$ cat src/rtl/alu_pkg.sv
// alu_pkg: shared op codes, FSM states and widths for alu_pipe
package alu_pkg;
    localparam int ALU_OP_W = 4;

    typedef enum logic [ALU_OP_W-1:0] {
        OP_ADD  = 4'd0,
        OP_AND  = 4'd1,
        OP_NOR  = 4'd2,
        OP_OR   = 4'd3,
        OP_SLT  = 4'd4,
        OP_SLTU = 4'd5,
        OP_SLL  = 4'd6,
        OP_SRL  = 4'd7,
        OP_SUB  = 4'd8,
        OP_SRA  = 4'd9,
        OP_XOR  = 4'd10,
        OP_MUL  = 4'd11
    } alu_op_t;

    typedef enum logic {
        IDLE = 1'b0,
        MUL  = 1'b1
    } alu_state_t;
endpackage

$ cat src/rtl/alu_pipe_if.sv
// alu_pipe_if: request/result valid-ready channels of alu_pipe
interface alu_pipe_if
    import alu_pkg::*;
#(
    parameter int WIDTH = 32,
    parameter int SHW   = $clog2(WIDTH)
) ();
    logic                in_valid;
    logic                in_ready;
    logic [ALU_OP_W-1:0] op;
    logic [WIDTH-1:0]    op1;
    logic [WIDTH-1:0]    op2;
    logic [SHW-1:0]      shamt;
    logic                out_valid;
    logic                out_ready;
    logic [WIDTH-1:0]    result;
    logic                zf;
    logic                cf;
    logic                vf;
    logic                err;

    modport master (
        output in_valid, op, op1, op2, shamt, out_ready,
        input  in_ready, out_valid, result, zf, cf, vf, err
    );

    modport slave (
        input  in_valid, op, op1, op2, shamt, out_ready,
        output in_ready, out_valid, result, zf, cf, vf, err
    );
endinterface

$ cat src/rtl/alu_mul_iter.sv
// alu_mul_iter: shift-add multiplier, one multiplier bit per cycle, WIDTH cycles per product
module alu_mul_iter #(
    parameter int WIDTH = 32
) (
    input  logic             clk,
    input  logic             rst_n,
    input  logic             i_start,
    input  logic [WIDTH-1:0] i_a,
    input  logic [WIDTH-1:0] i_b,
    output logic             o_done,
    output logic [WIDTH-1:0] o_prod
);
    localparam int SHW = $clog2(WIDTH);

    logic             r_busy;
    logic [SHW-1:0]   r_cnt;
    logic [WIDTH-1:0] r_acc;
    logic [WIDTH-1:0] r_mcand;
    logic [WIDTH-1:0] r_mplier;
    logic [WIDTH-1:0] w_acc_nxt;

    // the product is taken from the accumulator including the final step's partial product
    assign w_acc_nxt = r_acc + (r_mplier[0] ? r_mcand : '0);
    assign o_done    = r_busy && (r_cnt == SHW'(WIDTH - 1));
    assign o_prod    = w_acc_nxt;

    // capture operands on start, then one add/shift step per cycle until the last bit
    always_ff @(posedge clk or negedge rst_n) begin
        if (!rst_n) begin
            r_busy   <= 1'b0;
            r_cnt    <= '0;
            r_acc    <= '0;
            r_mcand  <= '0;
            r_mplier <= '0;
        end else if (i_start) begin
            r_busy   <= 1'b1;
            r_cnt    <= '0;
            r_acc    <= '0;
            r_mcand  <= i_a;
            r_mplier <= i_b;
        end else if (r_busy) begin
            r_acc    <= w_acc_nxt;
            r_mcand  <= r_mcand << 1;
            r_mplier <= r_mplier >> 1;
            r_cnt    <= r_cnt + 1'b1;
            r_busy   <= !o_done;
        end
    end
endmodule

$ cat src/rtl/alu_pipe.sv
// alu_pipe: handshaked ALU with registered result/flags; iterative MUL built only with ALU_MUL_EN
module alu_pipe
    import alu_pkg::*;
#(
    parameter int WIDTH = 32,
    parameter int SHW   = $clog2(WIDTH)
) (
    input logic       clk,
    input logic       rst_n,
    alu_pipe_if.slave bus
);
    logic [WIDTH-1:0] r_result;
    logic             r_out_valid;
    logic             r_zf;
    logic             r_cf;
    logic             r_vf;
    logic             r_err;
    logic             w_accept;
    logic             w_is_mul;
    logic             w_mul_done;
    logic             w_load;
    logic [WIDTH-1:0] w_mul_prod;
    logic [WIDTH-1:0] w_alu_res;
    logic [WIDTH-1:0] w_ld_res;
    logic             w_cf;
    logic             w_vf;
    logic             w_err;
    logic [WIDTH:0]   w_sum;
    logic [WIDTH:0]   w_diff;

    assign w_accept = bus.in_valid && bus.in_ready;
    assign w_sum    = {1'b0, bus.op1} + {1'b0, bus.op2};
    assign w_diff   = {1'b0, bus.op1} + {1'b0, ~bus.op2} + (WIDTH + 1)'(1);

`ifdef ALU_MUL_EN
    alu_state_t r_state;
    alu_state_t w_state_nxt;

    assign w_is_mul     = bus.op == OP_MUL;
    assign bus.in_ready = (r_state == IDLE) && (!r_out_valid || bus.out_ready);

    // FSM state register
    always_ff @(posedge clk or negedge rst_n) begin
        if (!rst_n) r_state <= IDLE;
        else        r_state <= w_state_nxt;
    end

    // enter MUL on an accepted multiply, leave when the engine finishes
    always_comb begin
        w_state_nxt = r_state;
        if (r_state == IDLE && w_accept && w_is_mul) w_state_nxt = MUL;
        else if (r_state == MUL && w_mul_done)       w_state_nxt = IDLE;
    end

    alu_mul_iter #(.WIDTH(WIDTH)) u_mul (
        .clk     (clk),
        .rst_n   (rst_n),
        .i_start (w_accept && w_is_mul),
        .i_a     (bus.op1),
        .i_b     (bus.op2),
        .o_done  (w_mul_done),
        .o_prod  (w_mul_prod)
    );
`else
    assign w_is_mul     = 1'b0;
    assign w_mul_done   = 1'b0;
    assign w_mul_prod   = '0;
    assign bus.in_ready = !r_out_valid || bus.out_ready;
`endif

    // single-cycle result mux and ADD/SUB flags; anything not listed (incl. MUL when absent) is illegal
    always_comb begin
        w_alu_res = '0;
        w_cf      = 1'b0;
        w_vf      = 1'b0;
        w_err     = 1'b0;
        case (bus.op)
            OP_ADD: begin
                w_alu_res = w_sum[WIDTH-1:0];
                w_cf      = w_sum[WIDTH];
                w_vf      = (bus.op1[WIDTH-1] == bus.op2[WIDTH-1]) && (w_sum[WIDTH-1] != bus.op1[WIDTH-1]);
            end
            OP_AND:  w_alu_res = bus.op1 & bus.op2;
            OP_NOR:  w_alu_res = ~(bus.op1 | bus.op2);
            OP_OR:   w_alu_res = bus.op1 | bus.op2;
            OP_SLT:  w_alu_res = WIDTH'($signed(bus.op1) < $signed(bus.op2));
            OP_SLTU: w_alu_res = WIDTH'(bus.op1 < bus.op2);
            OP_SLL:  w_alu_res = bus.op2 << bus.shamt;
            OP_SRL:  w_alu_res = bus.op2 >> bus.shamt;
            OP_SUB: begin
                w_alu_res = w_diff[WIDTH-1:0];
                w_cf      = !w_diff[WIDTH];
                w_vf      = (bus.op1[WIDTH-1] != bus.op2[WIDTH-1]) && (w_diff[WIDTH-1] != bus.op1[WIDTH-1]);
            end
            OP_SRA:  w_alu_res = $unsigned($signed(bus.op2) >>> bus.shamt);
            OP_XOR:  w_alu_res = bus.op1 ^ bus.op2;
            default: w_err = 1'b1;
        endcase
    end

    assign w_load   = (w_accept && !w_is_mul) || w_mul_done;
    assign w_ld_res = w_mul_done ? w_mul_prod : w_alu_res;

    // output register: load on a new result, clear valid on consumption, otherwise hold
    always_ff @(posedge clk or negedge rst_n) begin
        if (!rst_n) begin
            r_result    <= '0;
            r_out_valid <= 1'b0;
            r_zf        <= 1'b0;
            r_cf        <= 1'b0;
            r_vf        <= 1'b0;
            r_err       <= 1'b0;
        end else if (w_load) begin
            r_result    <= w_ld_res;
            r_out_valid <= 1'b1;
            r_zf        <= w_ld_res == '0;
            r_cf        <= !w_mul_done && w_cf;
            r_vf        <= !w_mul_done && w_vf;
            r_err       <= !w_mul_done && w_err;
        end else if (bus.out_ready) begin
            r_out_valid <= 1'b0;
        end
    end

    assign bus.result    = r_result;
    assign bus.out_valid = r_out_valid;
    assign bus.zf        = r_zf;
    assign bus.cf        = r_cf;
    assign bus.vf        = r_vf;
    assign bus.err       = r_err;
endmodule

$ cat src/flat_wrapper.sv
// flat-port wrapper written by rule: the top's interface ports become plain ports
module alu_pipe_flat import alu_pkg::*;
#(
    parameter int WIDTH = 32,
    parameter int SHW   = $clog2(WIDTH)
)
  (clk, rst_n, bus_in_valid, bus_op, bus_op1, bus_op2, bus_shamt, bus_out_ready, bus_in_ready, bus_out_valid, bus_result, bus_zf, bus_cf, bus_vf, bus_err);
  alu_pipe_if #(.WIDTH(WIDTH), .SHW(SHW)) bus_i ();
  input logic clk;
  input logic rst_n;
  input wire logic [$bits(bus_i.in_valid)-1:0] bus_in_valid;
  input wire logic [$bits(bus_i.op)-1:0] bus_op;
  input wire logic [$bits(bus_i.op1)-1:0] bus_op1;
  input wire logic [$bits(bus_i.op2)-1:0] bus_op2;
  input wire logic [$bits(bus_i.shamt)-1:0] bus_shamt;
  input wire logic [$bits(bus_i.out_ready)-1:0] bus_out_ready;
  output wire logic [$bits(bus_i.in_ready)-1:0] bus_in_ready;
  output wire logic [$bits(bus_i.out_valid)-1:0] bus_out_valid;
  output wire logic [$bits(bus_i.result)-1:0] bus_result;
  output wire logic [$bits(bus_i.zf)-1:0] bus_zf;
  output wire logic [$bits(bus_i.cf)-1:0] bus_cf;
  output wire logic [$bits(bus_i.vf)-1:0] bus_vf;
  output wire logic [$bits(bus_i.err)-1:0] bus_err;
  assign bus_i.in_valid = bus_in_valid;
  assign bus_i.op = bus_op;
  assign bus_i.op1 = bus_op1;
  assign bus_i.op2 = bus_op2;
  assign bus_i.shamt = bus_shamt;
  assign bus_i.out_ready = bus_out_ready;
  assign bus_in_ready = bus_i.in_ready;
  assign bus_out_valid = bus_i.out_valid;
  assign bus_result = bus_i.result;
  assign bus_zf = bus_i.zf;
  assign bus_cf = bus_i.cf;
  assign bus_vf = bus_i.vf;
  assign bus_err = bus_i.err;
  alu_pipe #(.WIDTH(WIDTH), .SHW(SHW)) u_core (.clk(clk), .rst_n(rst_n), .bus(bus_i));
endmodule
$ cat config.mk
export PLATFORM = ihp-sg13g2
export DESIGN_NAME = alu_pipe_flat
export DESIGN_NICKNAME = d
export VERILOG_FILES = /design/src/rtl/alu_pkg.sv /design/src/rtl/alu_pipe_if.sv /design/src/rtl/alu_mul_iter.sv /design/src/rtl/alu_pipe.sv /design/src/flat_wrapper.sv
export SDC_FILE = /design/constraint.sdc
export NUM_CORES = 1
export LEC_CHECK = 0
export ABC_CLOCK_PERIOD_IN_PS = 7200
export BUFFER_PORTS_ARGS = -buffer_cell sg13g2_buf_2
export CELL_PAD_IN_SITES_DETAIL_PLACEMENT = 0
export CELL_PAD_IN_SITES_GLOBAL_PLACEMENT = 1
export CORE_MARGIN = 35
export CORE_UTILIZATION = 30
export CTS_CLUSTER_DIAMETER = 200
export DETAILED_ROUTE_END_ITERATION = 16
export PLACE_DENSITY = 0.56
export SLEW_MARGIN = 15
export SYNTH_ARGS = -nofsm -noshare
export SYNTH_HDL_FRONTEND = slang
export SYNTH_SLANG_ARGS = --single-unit
$ cat constraint.sdc
create_clock -name clk -period 7.2 [get_ports clk]
set_input_delay 0.36 -clock clk [delete_from_list [all_inputs] [get_ports clk]]
set_output_delay 0.36 -clock clk [all_outputs]
set_load 0.01 [all_outputs]
==> reports/metrics.yaml, run 1 <==
status:
  status: "complete, no violations"
worst_hold_path:
  hold_path_class: "register to register"
synth:
  synth_flop_cell: "dfrbpq_1"
  yosysUniqueCellTypes: 38
  ys_seq_area_frac: 0.0915
  synth_area_um2: 19800
  syn-mean-instance-area_um2: 11.8
  synth_largest_area_cell: "mux4_1"
  synth_top_area_frac: 0.117
  yosys_warnings: 1
  synth.most_common_cell: "o21ai_1"
  ys_ff_latch: 37
  synth.area.top_cells: "mux4_1 12%, o21ai_1 9.6%, dfrbpq_1 9.1%, mux2_1 7.7%, nand2_1 5.6%"
  syn_nets: 1751
  synth_commonest_cells: "209 x o21ai_1, 153 x nand2_1, 147 x buf_1"
  syn_inst: 1674
cts:
  clockBufferDepth: 2
  clock_latency_ns: 0.17
  cts_sinks: 37
  h-tree-depth: 3
  cts_root_buf: "buf_8"
  postCtsResizedCells: 0
  hold_buffers: 0
  clkTransAtPathRegs_ns: 0.03
  cts_tree: "built"
  postCtsSetupBuffers: 0
  cts_buffers: 9
global_route:
  grt_usage: 0.0861
  grt_antenna_before_repair: 0
  grt_pass1_wl_mm: 105
  overflow: 0
  grt_pass1_vias: 13000
  grt_max_degree: 9
sta:
  worstMarginPinSlew_ns: 0.703
  finalMaxSlewViolations: 0
  rsz0062_at_grt: "no"
  period_share: 0.567
  drv_fanout: 0
  fmax_ghz: 0.245
  finalSetupViolCount: 0
  slew_headroom: 0.720
  final.setup_skew_ns: 0.00327
  tns_ns: 0
  period_needed_ns: 4.08
  hold_viol: 0
  finalWorstSetupSlack_ns: 3.12
setup_path:
  cp_data_arrival_time_ns: 4.13
  crit_path_end: "u_core.bus.zf"
  cp_common_cell: "buf_1"
  crit_type: "primary input to register"
  path_cells: "buf_2 -> buf_1 -> buf_1 -> buf_1 -> buf_1 -> buf_1 -> mux4_1 -> nor2_1 -> a21o_1 -> o21ai_1 -> nand2_1 -> nand3_1 -> a221oi_1 -> o21ai_1 -> a221oi_1 -> and4_1 -> nand4_1 -> nor4_1 -> and4_1 -> nand3b_1 -> o21ai_1"
  crit_slowest_cell: "buf_1"
  crit_path_end_kind: "register"
  crit_fanout: 8
  startpoint: "bus_shamt[0]"
  worstReg2RegEnd: "u_core.bus.zf"
  reg2reg_slack_ns: 4.72
  r2r_start: "u_core.bus.out_valid"
  r2r_cells: 14
  slowest_delay_ns: 0.35
  cp.required_ns: 7.24
  startpoint_type: "primary input"
layout:
  post-route-util: 0.312
  syn_to_final_growth_pct: 2.37
  antenna_cells: 0
  nFillCells: 4560
  nets: 1831
  drive_above_1_share: 0.0758
floorplan:
  tap-cell-count: 0
  start_util: 0.305
  coreArea_um2: 65000
  dieArea_um2: 107000
  die_width_um: 327
  num_rows: 67
  die_h_um: 327
  ios: 115
placed_design:
  place_ws_ns: 2.96
  portBuffers: 114
  hpwl_mm: 62.8
  gp_congestion: 0.568
pwr:
  p_sw_mw: 0.416
  netSwitchingFraction: 0.394
  ir_drop_uv: 1490
  p_per_area_nw_per_um2: 52.0
  p_int_mw: 0.636
  p_clk_frac: 0.140
  comb_power_share: 0.545
  power_frac_seq: 0.314
  p_leak_nw: 2850
  totalPowerFinal_mw: 1.05
route:
  via_count: 13100
  dr.pass1.iters: 5
  vias_per_cell: 7.47
  wl_metal2_mm: 32.9
  wl_metal3_mm: 36.4
  wl_metal4_mm: 4.00
  drtIter0Drc: 1127
  drc: 0
  final_antenna_net_count: 0
  wl_mm: 73.5
  wire_per_inst_um: 41.9
flow_run:
  max_cap_viol_count: 0
## registers in the layout, indices dropped and copies added (netlist names)
register,flops
u_core.bus.cf,1
u_core.bus.err,1
u_core.bus.out_valid,1
u_core.bus.result,32
u_core.bus.vf,1
u_core.bus.zf,1
## power by group through the flow
| stage | Clock (mW) | Sequential [mW] | Combinational, mW |
|---|---|---|---|
| after floorplan | 0 | 0.339 | 0.386 |
| after CTS | 0.148 | 0.332 | 0.568 |
| after global placement | 0 | 0.335 | 0.566 |
| final | 0.148 | 0.331 | 0.575 |
| after global routing | 0.156 | 0.335 | 0.623 |
| after detailed placement | 0 | 0.334 | 0.566 |
## layout make-up
type	count	area, um2	share of cell area
multi-input cells	1334	15500	0.762
repair buffers	307	2430	0.120
flip-flops and latches	37	1810	0.0894
inverters	65	356	0.0175
clock buffers	9	212	0.0105
clock inverters	3	16.3	0.000805
## layout by cell type, fill, tap and decap left out, types with 23 or more instances in the layout
cell type	count
inv_1	67
buf_2	114
or2_1	23
a22oi_1	52
and2_1	34
xor2_1	40
nand2b_1	47
a21o_1	27
nor3_1	55
nand3_1	63
a21oi_1	108
nor4_1	28
a221oi_1	65
o21ai_1	209
dfrbpq_1	37
mux4_1	61
nor2_1	132
buf_1	193
nor2b_1	38
mux2_1	84
xnor2_1	44
nand2_1	153
## through the flow
step                      hold WS (ns)  cell area, um2  std cells
after floorplan                  0.287           19800       1674
after global placement           0.272           20100       1743
after detailed placement         0.275           20100       1743
after CTS                        0.283           20300       1755
after global routing             0.294           20300       1755
final                            0.279           20300       1755
## cells by family (layout without fill, tap and decap cells)
family | after synthesis | after routing | synth area share
xor gates and xnor gates | 84 | 84 | 0.0615
muxes | 145 | 145 | 0.194
AOI/OAI and AO/OA | 462 | 462 | 0.239
buffers and inverters | 303 | 384 | 0.129
and+or+nand+nor | 643 | 643 | 0.285
DFF | 37 | 37 | 0.0915
## worst max-delay path, delay by kind of cell
family	cells	cell delay, ns
buffers and inverters	6	1.42
and+or+nand+nor	8	1.26
AOI/OAI and AO/OA	6	0.86
muxes	1	0.24
## worst min path at each step
stage,from,to,slack (ns),cells past startpoint
after floorplan,u_core.bus.zf,u_core.bus.zf,0.29,2
after global placement,u_core.bus.result[22],u_core.bus.result[22],0.27,2
after detailed placement,u_core.bus.result[8],u_core.bus.result[8],0.28,2
after CTS,u_core.bus.result[8],u_core.bus.result[8],0.28,2
after global routing,u_core.bus.result[8],u_core.bus.result[8],0.29,2
final,u_core.bus.result[7],u_core.bus.result[7],0.28,2
## routing by layer
layer	up-vias	global-route usage	share of wire
Metal5	-	0	0.0020
Metal4	18	0.00305	0.054
Metal3	511	0.154	0.50
Metal2	6378	0.191	0.45
Metal1	6201	-	-
(Power assumes the default switching activity.)
==> run 2, diff against run 1 <==
- ABC_CLOCK_PERIOD_IN_PS: 7200 -> 4000
- clock period: 7.2 -> 4 ns (I/O delays scaled with it)
==> reports/metrics.yaml, run 2 (same netlist as run 1, synthesis figures left out) <==
flow_run:
  max_cap_viol_count: 0  # unchanged
sta:
  finalWorstSetupSlack_ns: 0.491  # was 3.12 ns
  hold_viol: 0  # unchanged
  fmax_ghz: 0.285
  hold_ws_ns: 0.204  # was 0.279 ns
  rsz0062_at_grt: "no"  # unchanged
  finalSetupViolCount: 0  # unchanged
  slew_headroom: 0.657  # was 0.720
  final.setup_skew_ns: 0.00275  # was 0.00327 ns
  tns_ns: 0  # unchanged
  drv_fanout: 0  # unchanged
  worstMarginPinSlew_ns: 0.861  # was 0.703 ns
  period_needed_ns: 3.51
  finalMaxSlewViolations: 0  # unchanged
  period_share: 0.877
status:
  status: "complete, no violations"  # unchanged
layout:
  drive_above_1_share: 0.0828  # was 0.0758
  final_common_cell: "o21ai_1"  # unchanged
  stdcell_count: 1776  # was 1755
  nets: 1852  # was 1831
  finalInstanceArea_um2: 20500  # was 20300 um2
  largest_reg_flops: 32  # unchanged
  syn_to_final_growth_pct: 3.40  # was 2.37%
  post-route-util: 0.315  # was 0.312
  antenna_cells: 0  # unchanged
  layout_common_cells: "209 x o21ai_1, 200 x buf_1, 153 x nand2_1, 132 x nor2_1, 125 x buf_2"  # was 209 x o21ai_1, 193 x buf_1, 153 x nand2_1, 132 x nor2_1, 114 x buf_2
floorplan:
  tap-cell-count: 0  # unchanged
  die_width_um: 327  # unchanged
  ios: 115  # unchanged
  coreArea_um2: 65000  # unchanged
  start_util: 0.305  # unchanged
  dieArea_um2: 107000  # unchanged
  die_h_um: 327  # unchanged
  num_rows: 67  # unchanged
setup_path:
  cp_data_arrival_time_ns: 3.55  # was 4.13 ns
  crit_type: "primary input to register"  # unchanged
  crit_path_end_kind: "register"  # unchanged
  startpoint_type: "primary input"  # unchanged
  cp.required_ns: 4.04  # was 7.24 ns
  crit_fanout: 7  # was 8
route:
  drc: 0  # unchanged
  drtIter0Drc: 1073  # was 1127
  via_count: 13100  # about the same
  vias_per_cell: 7.39  # was 7.47
  wl_mm: 73.2  # was 73.5 mm
  final_antenna_net_count: 0  # unchanged
  wire_per_inst_um: 41.2  # was 41.9 um
  dr.pass1.iters: 5  # unchanged
global_route:
  overflow: 0  # unchanged
  grt_pass1_wl_mm: 104  # was 105 mm
  grt_antenna_before_repair: 0  # unchanged
  grt_max_degree: 9  # unchanged
  grt_usage: 0.0858  # was 0.0861
  grt_pass1_vias: 13100  # was 13000
cts:
  clockBufferDepth: 2  # unchanged
  cts_root_buf: "buf_8"  # unchanged
  clkTransAtPathRegs_ns: 0.03  # about the same
  clock_latency_ns: 0.17  # about the same
  h-tree-depth: 3  # unchanged
  cts_tree: "built"  # unchanged
  postCtsSetupBuffers: 0  # unchanged
  hold_buffers: 0  # unchanged
  postCtsResizedCells: 0  # unchanged
  cts_sinks: 37  # unchanged
  cts_buffers: 9  # unchanged
placed_design:
  place_ws_ns: 0.303  # was 2.96 ns
  placed_cell_area_um2: 20300  # was 20100 um2
  portBuffers: 114  # unchanged
  placed_cells: 1764  # was 1743
  gp_congestion: 0.562  # was 0.568
  hpwl_mm: 63.0  # was 62.8 mm
worst_hold_path:
  hold_path_class: "primary input to register"  # was register to register
pwr:
  totalPowerFinal_mw: 1.89  # was 1.05 mW
  ir_drop_uv: 2330  # was 1490 uV
  p_leak_nw: 2830  # was 2850 nW
  p_per_area_nw_per_um2: 92.5  # was 52.0 nW/um2
## run 2: path summary, 6_finish.rpt
kind	start	end	slack (ns)	cells past startpoint
worst max-delay path	bus_op2[0]	u_core.bus.zf	0.49	16
worst min-delay path	bus_in_valid	u_core.bus.out_valid	0.20	2
worst max register to register	u_core.bus.out_valid	u_core.bus.zf	1.60	14
worst min register to register	u_core.bus.result[18]	u_core.bus.result[18]	0.28	2
max in group asynchronous	rst_n	u_core.bus.result[5]	3.06	4
min in group asynchronous	rst_n	u_core.bus.vf	0.23	1
## run 2: where the power goes
group	switching, mW	internal [mW]	total [mW]
registers	0.0182	0.577	0.596
clock network	0.0958	0.167	0.265
logic	0.626	0.407	1.03
## run 2: routing by layer
metal / up-vias / wire length (um) / track usage
Metal1: 6242 / - / -
Metal2: 6330 / 33300 / 0.191
Metal3: 524 / 35800 / 0.153
Metal4: 33 / 3590 / 0.00133
Metal5: - / 564 / 0.00146
## run 2: worst max-delay path, stage by stage
cell and delay (ns):
buf_2 0.12, nand2b_2 0.08, o21ai_1 0.18, a221oi_1 0.18
o21ai_1 0.29, nand4_1 0.48, a221oi_1 0.39, o21ai_1 0.22
or3_1 0.18, nand3_1 0.08, nor3_2 0.06, a221oi_1 0.47
or4_1 0.23, nand3_1 0.12, or4_1 0.19, o21ai_1 0.07
## run 2: area by class of cell
cell class / count / area [um2]
Clock buffer: 9 / 212
Clock inverter: 3 / 16.3
Sequential cell: 37 / 1810
Inverter: 65 / 356
Fill cell: 4599 / 44600
Multi-Input combinational cell: 1334 / 15500
Timing Repair Buffer: 328 / 2640
==> run 3, diff against run 2 <==
- ABC_CLOCK_PERIOD_IN_PS: 4000 -> 3000
- CELL_PAD_IN_SITES_DETAIL_PLACEMENT: 0 -> 1
- CELL_PAD_IN_SITES_GLOBAL_PLACEMENT: 1 -> 2
- PLACE_DENSITY: 0.56 -> 0.7
- clock period: 4 -> 3 ns (I/O delays scaled with it)
==> reports/metrics.yaml, run 3 (same netlist as run 1, synthesis figures left out) <==
status:
  status: "complete, no violations"  # unchanged
layout:
  antenna_cells: 0  # unchanged
  nFillCells: 5069  # was 4599
  multiInputGateArea_um2: 15500  # about the same
  nets: 2051  # was 1852
  drive_above_1_share: 0.105  # was 0.0828
  largest_reg_flops: 32  # unchanged
  layout_common_cells: "342 x buf_1, 209 x o21ai_1, 165 x buf_2, 153 x nand2_1, 132 x nor2_1"  # was 209 x o21ai_1, 200 x buf_1, 153 x nand2_1, 132 x nor2_1, 125 x buf_2
  post-route-util: 0.342  # was 0.315
  final_common_cell: "buf_1"  # was o21ai_1
  finalInstanceArea_um2: 22200  # was 20500 um2
  ff_latch_area_um2: 1810  # unchanged
  syn_to_final_growth_pct: 12.3  # was 3.40%
route:
  wl_metal4_mm: 4.26  # was 3.59 mm
  wl_mm: 77.9  # was 73.2 mm
  drtIter0Drc: 962  # was 1073
  via_count: 14000  # was 13100
  vias_per_cell: 7.07  # was 7.39
  wire_per_inst_um: 39.5  # was 41.2 um
  drc: 0  # unchanged
  final_antenna_net_count: 0  # unchanged
  dr.pass1.iters: 5  # unchanged
  wl_metal3_mm: 37.0  # was 35.8 mm
  wl_metal2_mm: 35.8  # was 33.3 mm
setup_path:
  cp_data_arrival_time_ns: 2.94  # was 3.55 ns
  cp.required_ns: 3.04  # was 4.04 ns
  crit_type: "primary input to register"  # unchanged
  path_cells: "buf_2 -> buf_8 -> buf_2 -> buf_2 -> mux4_1 -> inv_1 -> o21ai_1 -> a22oi_1 -> o21ai_1 -> or3_1 -> a221oi_1 -> and4_1 -> and2_1 -> and4_1 -> nand4_1 -> nor4_1 -> and4_1 -> nand3b_1 -> o21ai_1"  # was buf_2 -> nand2b_2 -> o21ai_1 -> a221oi_1 -> o21ai_1 -> nand4_1 -> a221oi_1 -> o21ai_1 -> or3_1 -> nand3_1 -> nor3_2 -> a221oi_1 -> or4_1 -> nand3_1 -> or4_1 -> o21ai_1
  crit_path_end_kind: "register"  # unchanged
  crit_slowest_cell: "and4_1"  # was nand4_1
  crit_fanout: 8  # was 7
  slowest_delay_ns: 0.26  # was 0.48 ns
  startpoint_type: "primary input"  # unchanged
  cp.buffers_inverters: 5  # was 1
  cp_top_family: "simple AND/OR/NAND/NOR gates"  # was compound AO/OA/AOI/OAI gates
placed_design:
  placed_cell_area_um2: 21900  # was 20300 um2
  gp_congestion: 0.621  # was 0.562
  portBuffers: 114  # unchanged
  hpwl_mm: 67.7  # was 63.0 mm
global_route:
  grt_pass1_vias: 14300  # was 13100
  grt_max_degree: 9  # unchanged
  grt_pass1_wl_mm: 112  # was 104 mm
  overflow: 0  # unchanged
  grt_antenna_before_repair: 0  # unchanged
  grt_usage: 0.0912  # was 0.0858
cts:
  cts_tree: "built"  # unchanged
  cts_buffers: 9  # unchanged
  clock_latency_ns: 0.17  # about the same
  hold_buffers: 0  # unchanged
  clockBufferDepth: 2  # unchanged
  cts_root_buf: "buf_8"  # unchanged
  clkTransAtPathRegs_ns: 0.03  # about the same
  cts_sinks: 37  # unchanged
  h-tree-depth: 3  # unchanged
floorplan:
  ios: 115  # unchanged
  coreArea_um2: 65000  # unchanged
  dieArea_um2: 107000  # unchanged
  die_h_um: 327  # unchanged
  tap-cell-count: 0  # unchanged
  die_width_um: 327  # unchanged
  start_util: 0.305  # unchanged
  num_rows: 67  # unchanged
sta:
  finalMaxSlewViolations: 0  # unchanged
  period_needed_ns: 2.90
  hold_viol: 0  # unchanged
  slew_headroom: 0.719  # was 0.657
  final.setup_skew_ns: 0.000926  # was 0.00275 ns
  period_share: 0.968
  worstMarginPinSlew_ns: 0.704  # was 0.861 ns
  fmax_ghz: 0.344
  drv_fanout: 0  # unchanged
  finalSetupViolCount: 0  # unchanged
pwr:
  ir_drop_uv: 2830  # was 2330 uV
  p_clk_frac: 0.133  # was 0.140
  p_per_area_nw_per_um2: 120  # was 92.5 nW/um2
  totalPowerFinal_mw: 2.66  # was 1.89 mW
  p_sw_mw: 1.04  # was 0.740 mW
  power_frac_seq: 0.299  # was 0.314
  p_int_mw: 1.62  # was 1.15 mW
  netSwitchingFraction: 0.391  # about the same
  p_leak_nw: 2570  # was 2830 nW
  comb_power_share: 0.568  # was 0.546
worst_hold_path:
  hold_path_class: "primary input to async pin"  # was primary input to register
flow_run:
  max_cap_viol_count: 0  # unchanged
run 3: changes by cell type in the layout (fill, tap and decap cells not counted), sizes merged:
cell  previous run  this run
buf            337       536
run 3: stage by stage:
| stage | std cells | TNS [ns] | hold slack [ns] | setup slack, ns |
|---|---|---|---|---|
| global route | 1975 | -0.00602 | 0.166 | -0.00602 |
| CTS | 1968 | 0 | 0.168 | 0.111 |
| finish | 1975 | 0 | 0.173 | 0.0969 |
| global placement | 1956 | -0.0204 | 0.272 | -0.0204 |
| floorplan | 1674 | 0 | 0.247 | 0.310 |
| detailed placement | 1956 | -0.0617 | 0.276 | -0.0617 |
run 3: cell type report:
cell class              instances  share of cell area
flip-flops and latches         37              0.0815
multi-input cells            1334               0.695
clock inverters                 3            0.000734
clock buffers                   9             0.00954
inverters                      65              0.0160
repair buffers                527               0.197
run 3: metal layers:
layer   track usage  part of all wire  vias to the layer above
Metal1            -                 -                     6652
Metal2        0.205              0.46                     6730
Metal3        0.157              0.47                      546
Metal4      0.00505             0.055                       26
Metal5      0.00299             0.011                        -
run 3: power groups by stage:
stage / clock network, mW / registers (mW) / logic (mW)
2_1_floorplan: 0 / 0.813 / 0.925
3_3_place_gp: 0 / 0.800 / 1.46
3_5_place_dp: 0 / 0.802 / 1.48
4_1_cts: 0.356 / 0.797 / 1.49
5_1_grt: 0.373 / 0.803 / 1.63
6_report: 0.353 / 0.795 / 1.51
run 3: worst register-to-register path: stages (launching register included):
cell and delay, ns:
dfrbpq_1 0.17, nand2b_1 0.09, and2_1 0.15, and2_1 0.11, nand4_1 0.11, or4_1 0.26
nor4_1 0.15, and4_1 0.22, and2_1 0.13, and4_1 0.17, nand4_1 0.19, nor4_1 0.16
and4_1 0.19, nand3b_1 0.09, o21ai_1 0.10
run 3: final timing paths:
path	start	endpoint	slack (ns)	cells after the start
setup / recovery	bus_shamt[1]	u_core.bus.zf	0.1	19
hold / removal	rst_n	u_core.bus.result[12]	0.17	1
setup reg to reg	u_core.bus.out_valid	u_core.bus.zf	0.58	14
hold reg to reg	u_core.bus.result[26]	u_core.bus.result[26]	0.28	2
max in group asynchronous	rst_n	u_core.bus.result[13]	2.09	4
min in group clk	bus_in_valid	u_core.bus.out_valid	0.18	2
run 3: what timing repair did:
| item | 4_1_cts | 5_1_grt |
|---|---|---|
| gates resized for setup | 0 | 4 |
| setup buffers | 0 | 7 |
| endpoints found under the setup margin | 0 | 6 |
| hold endpoints to repair | 0 | 0 |
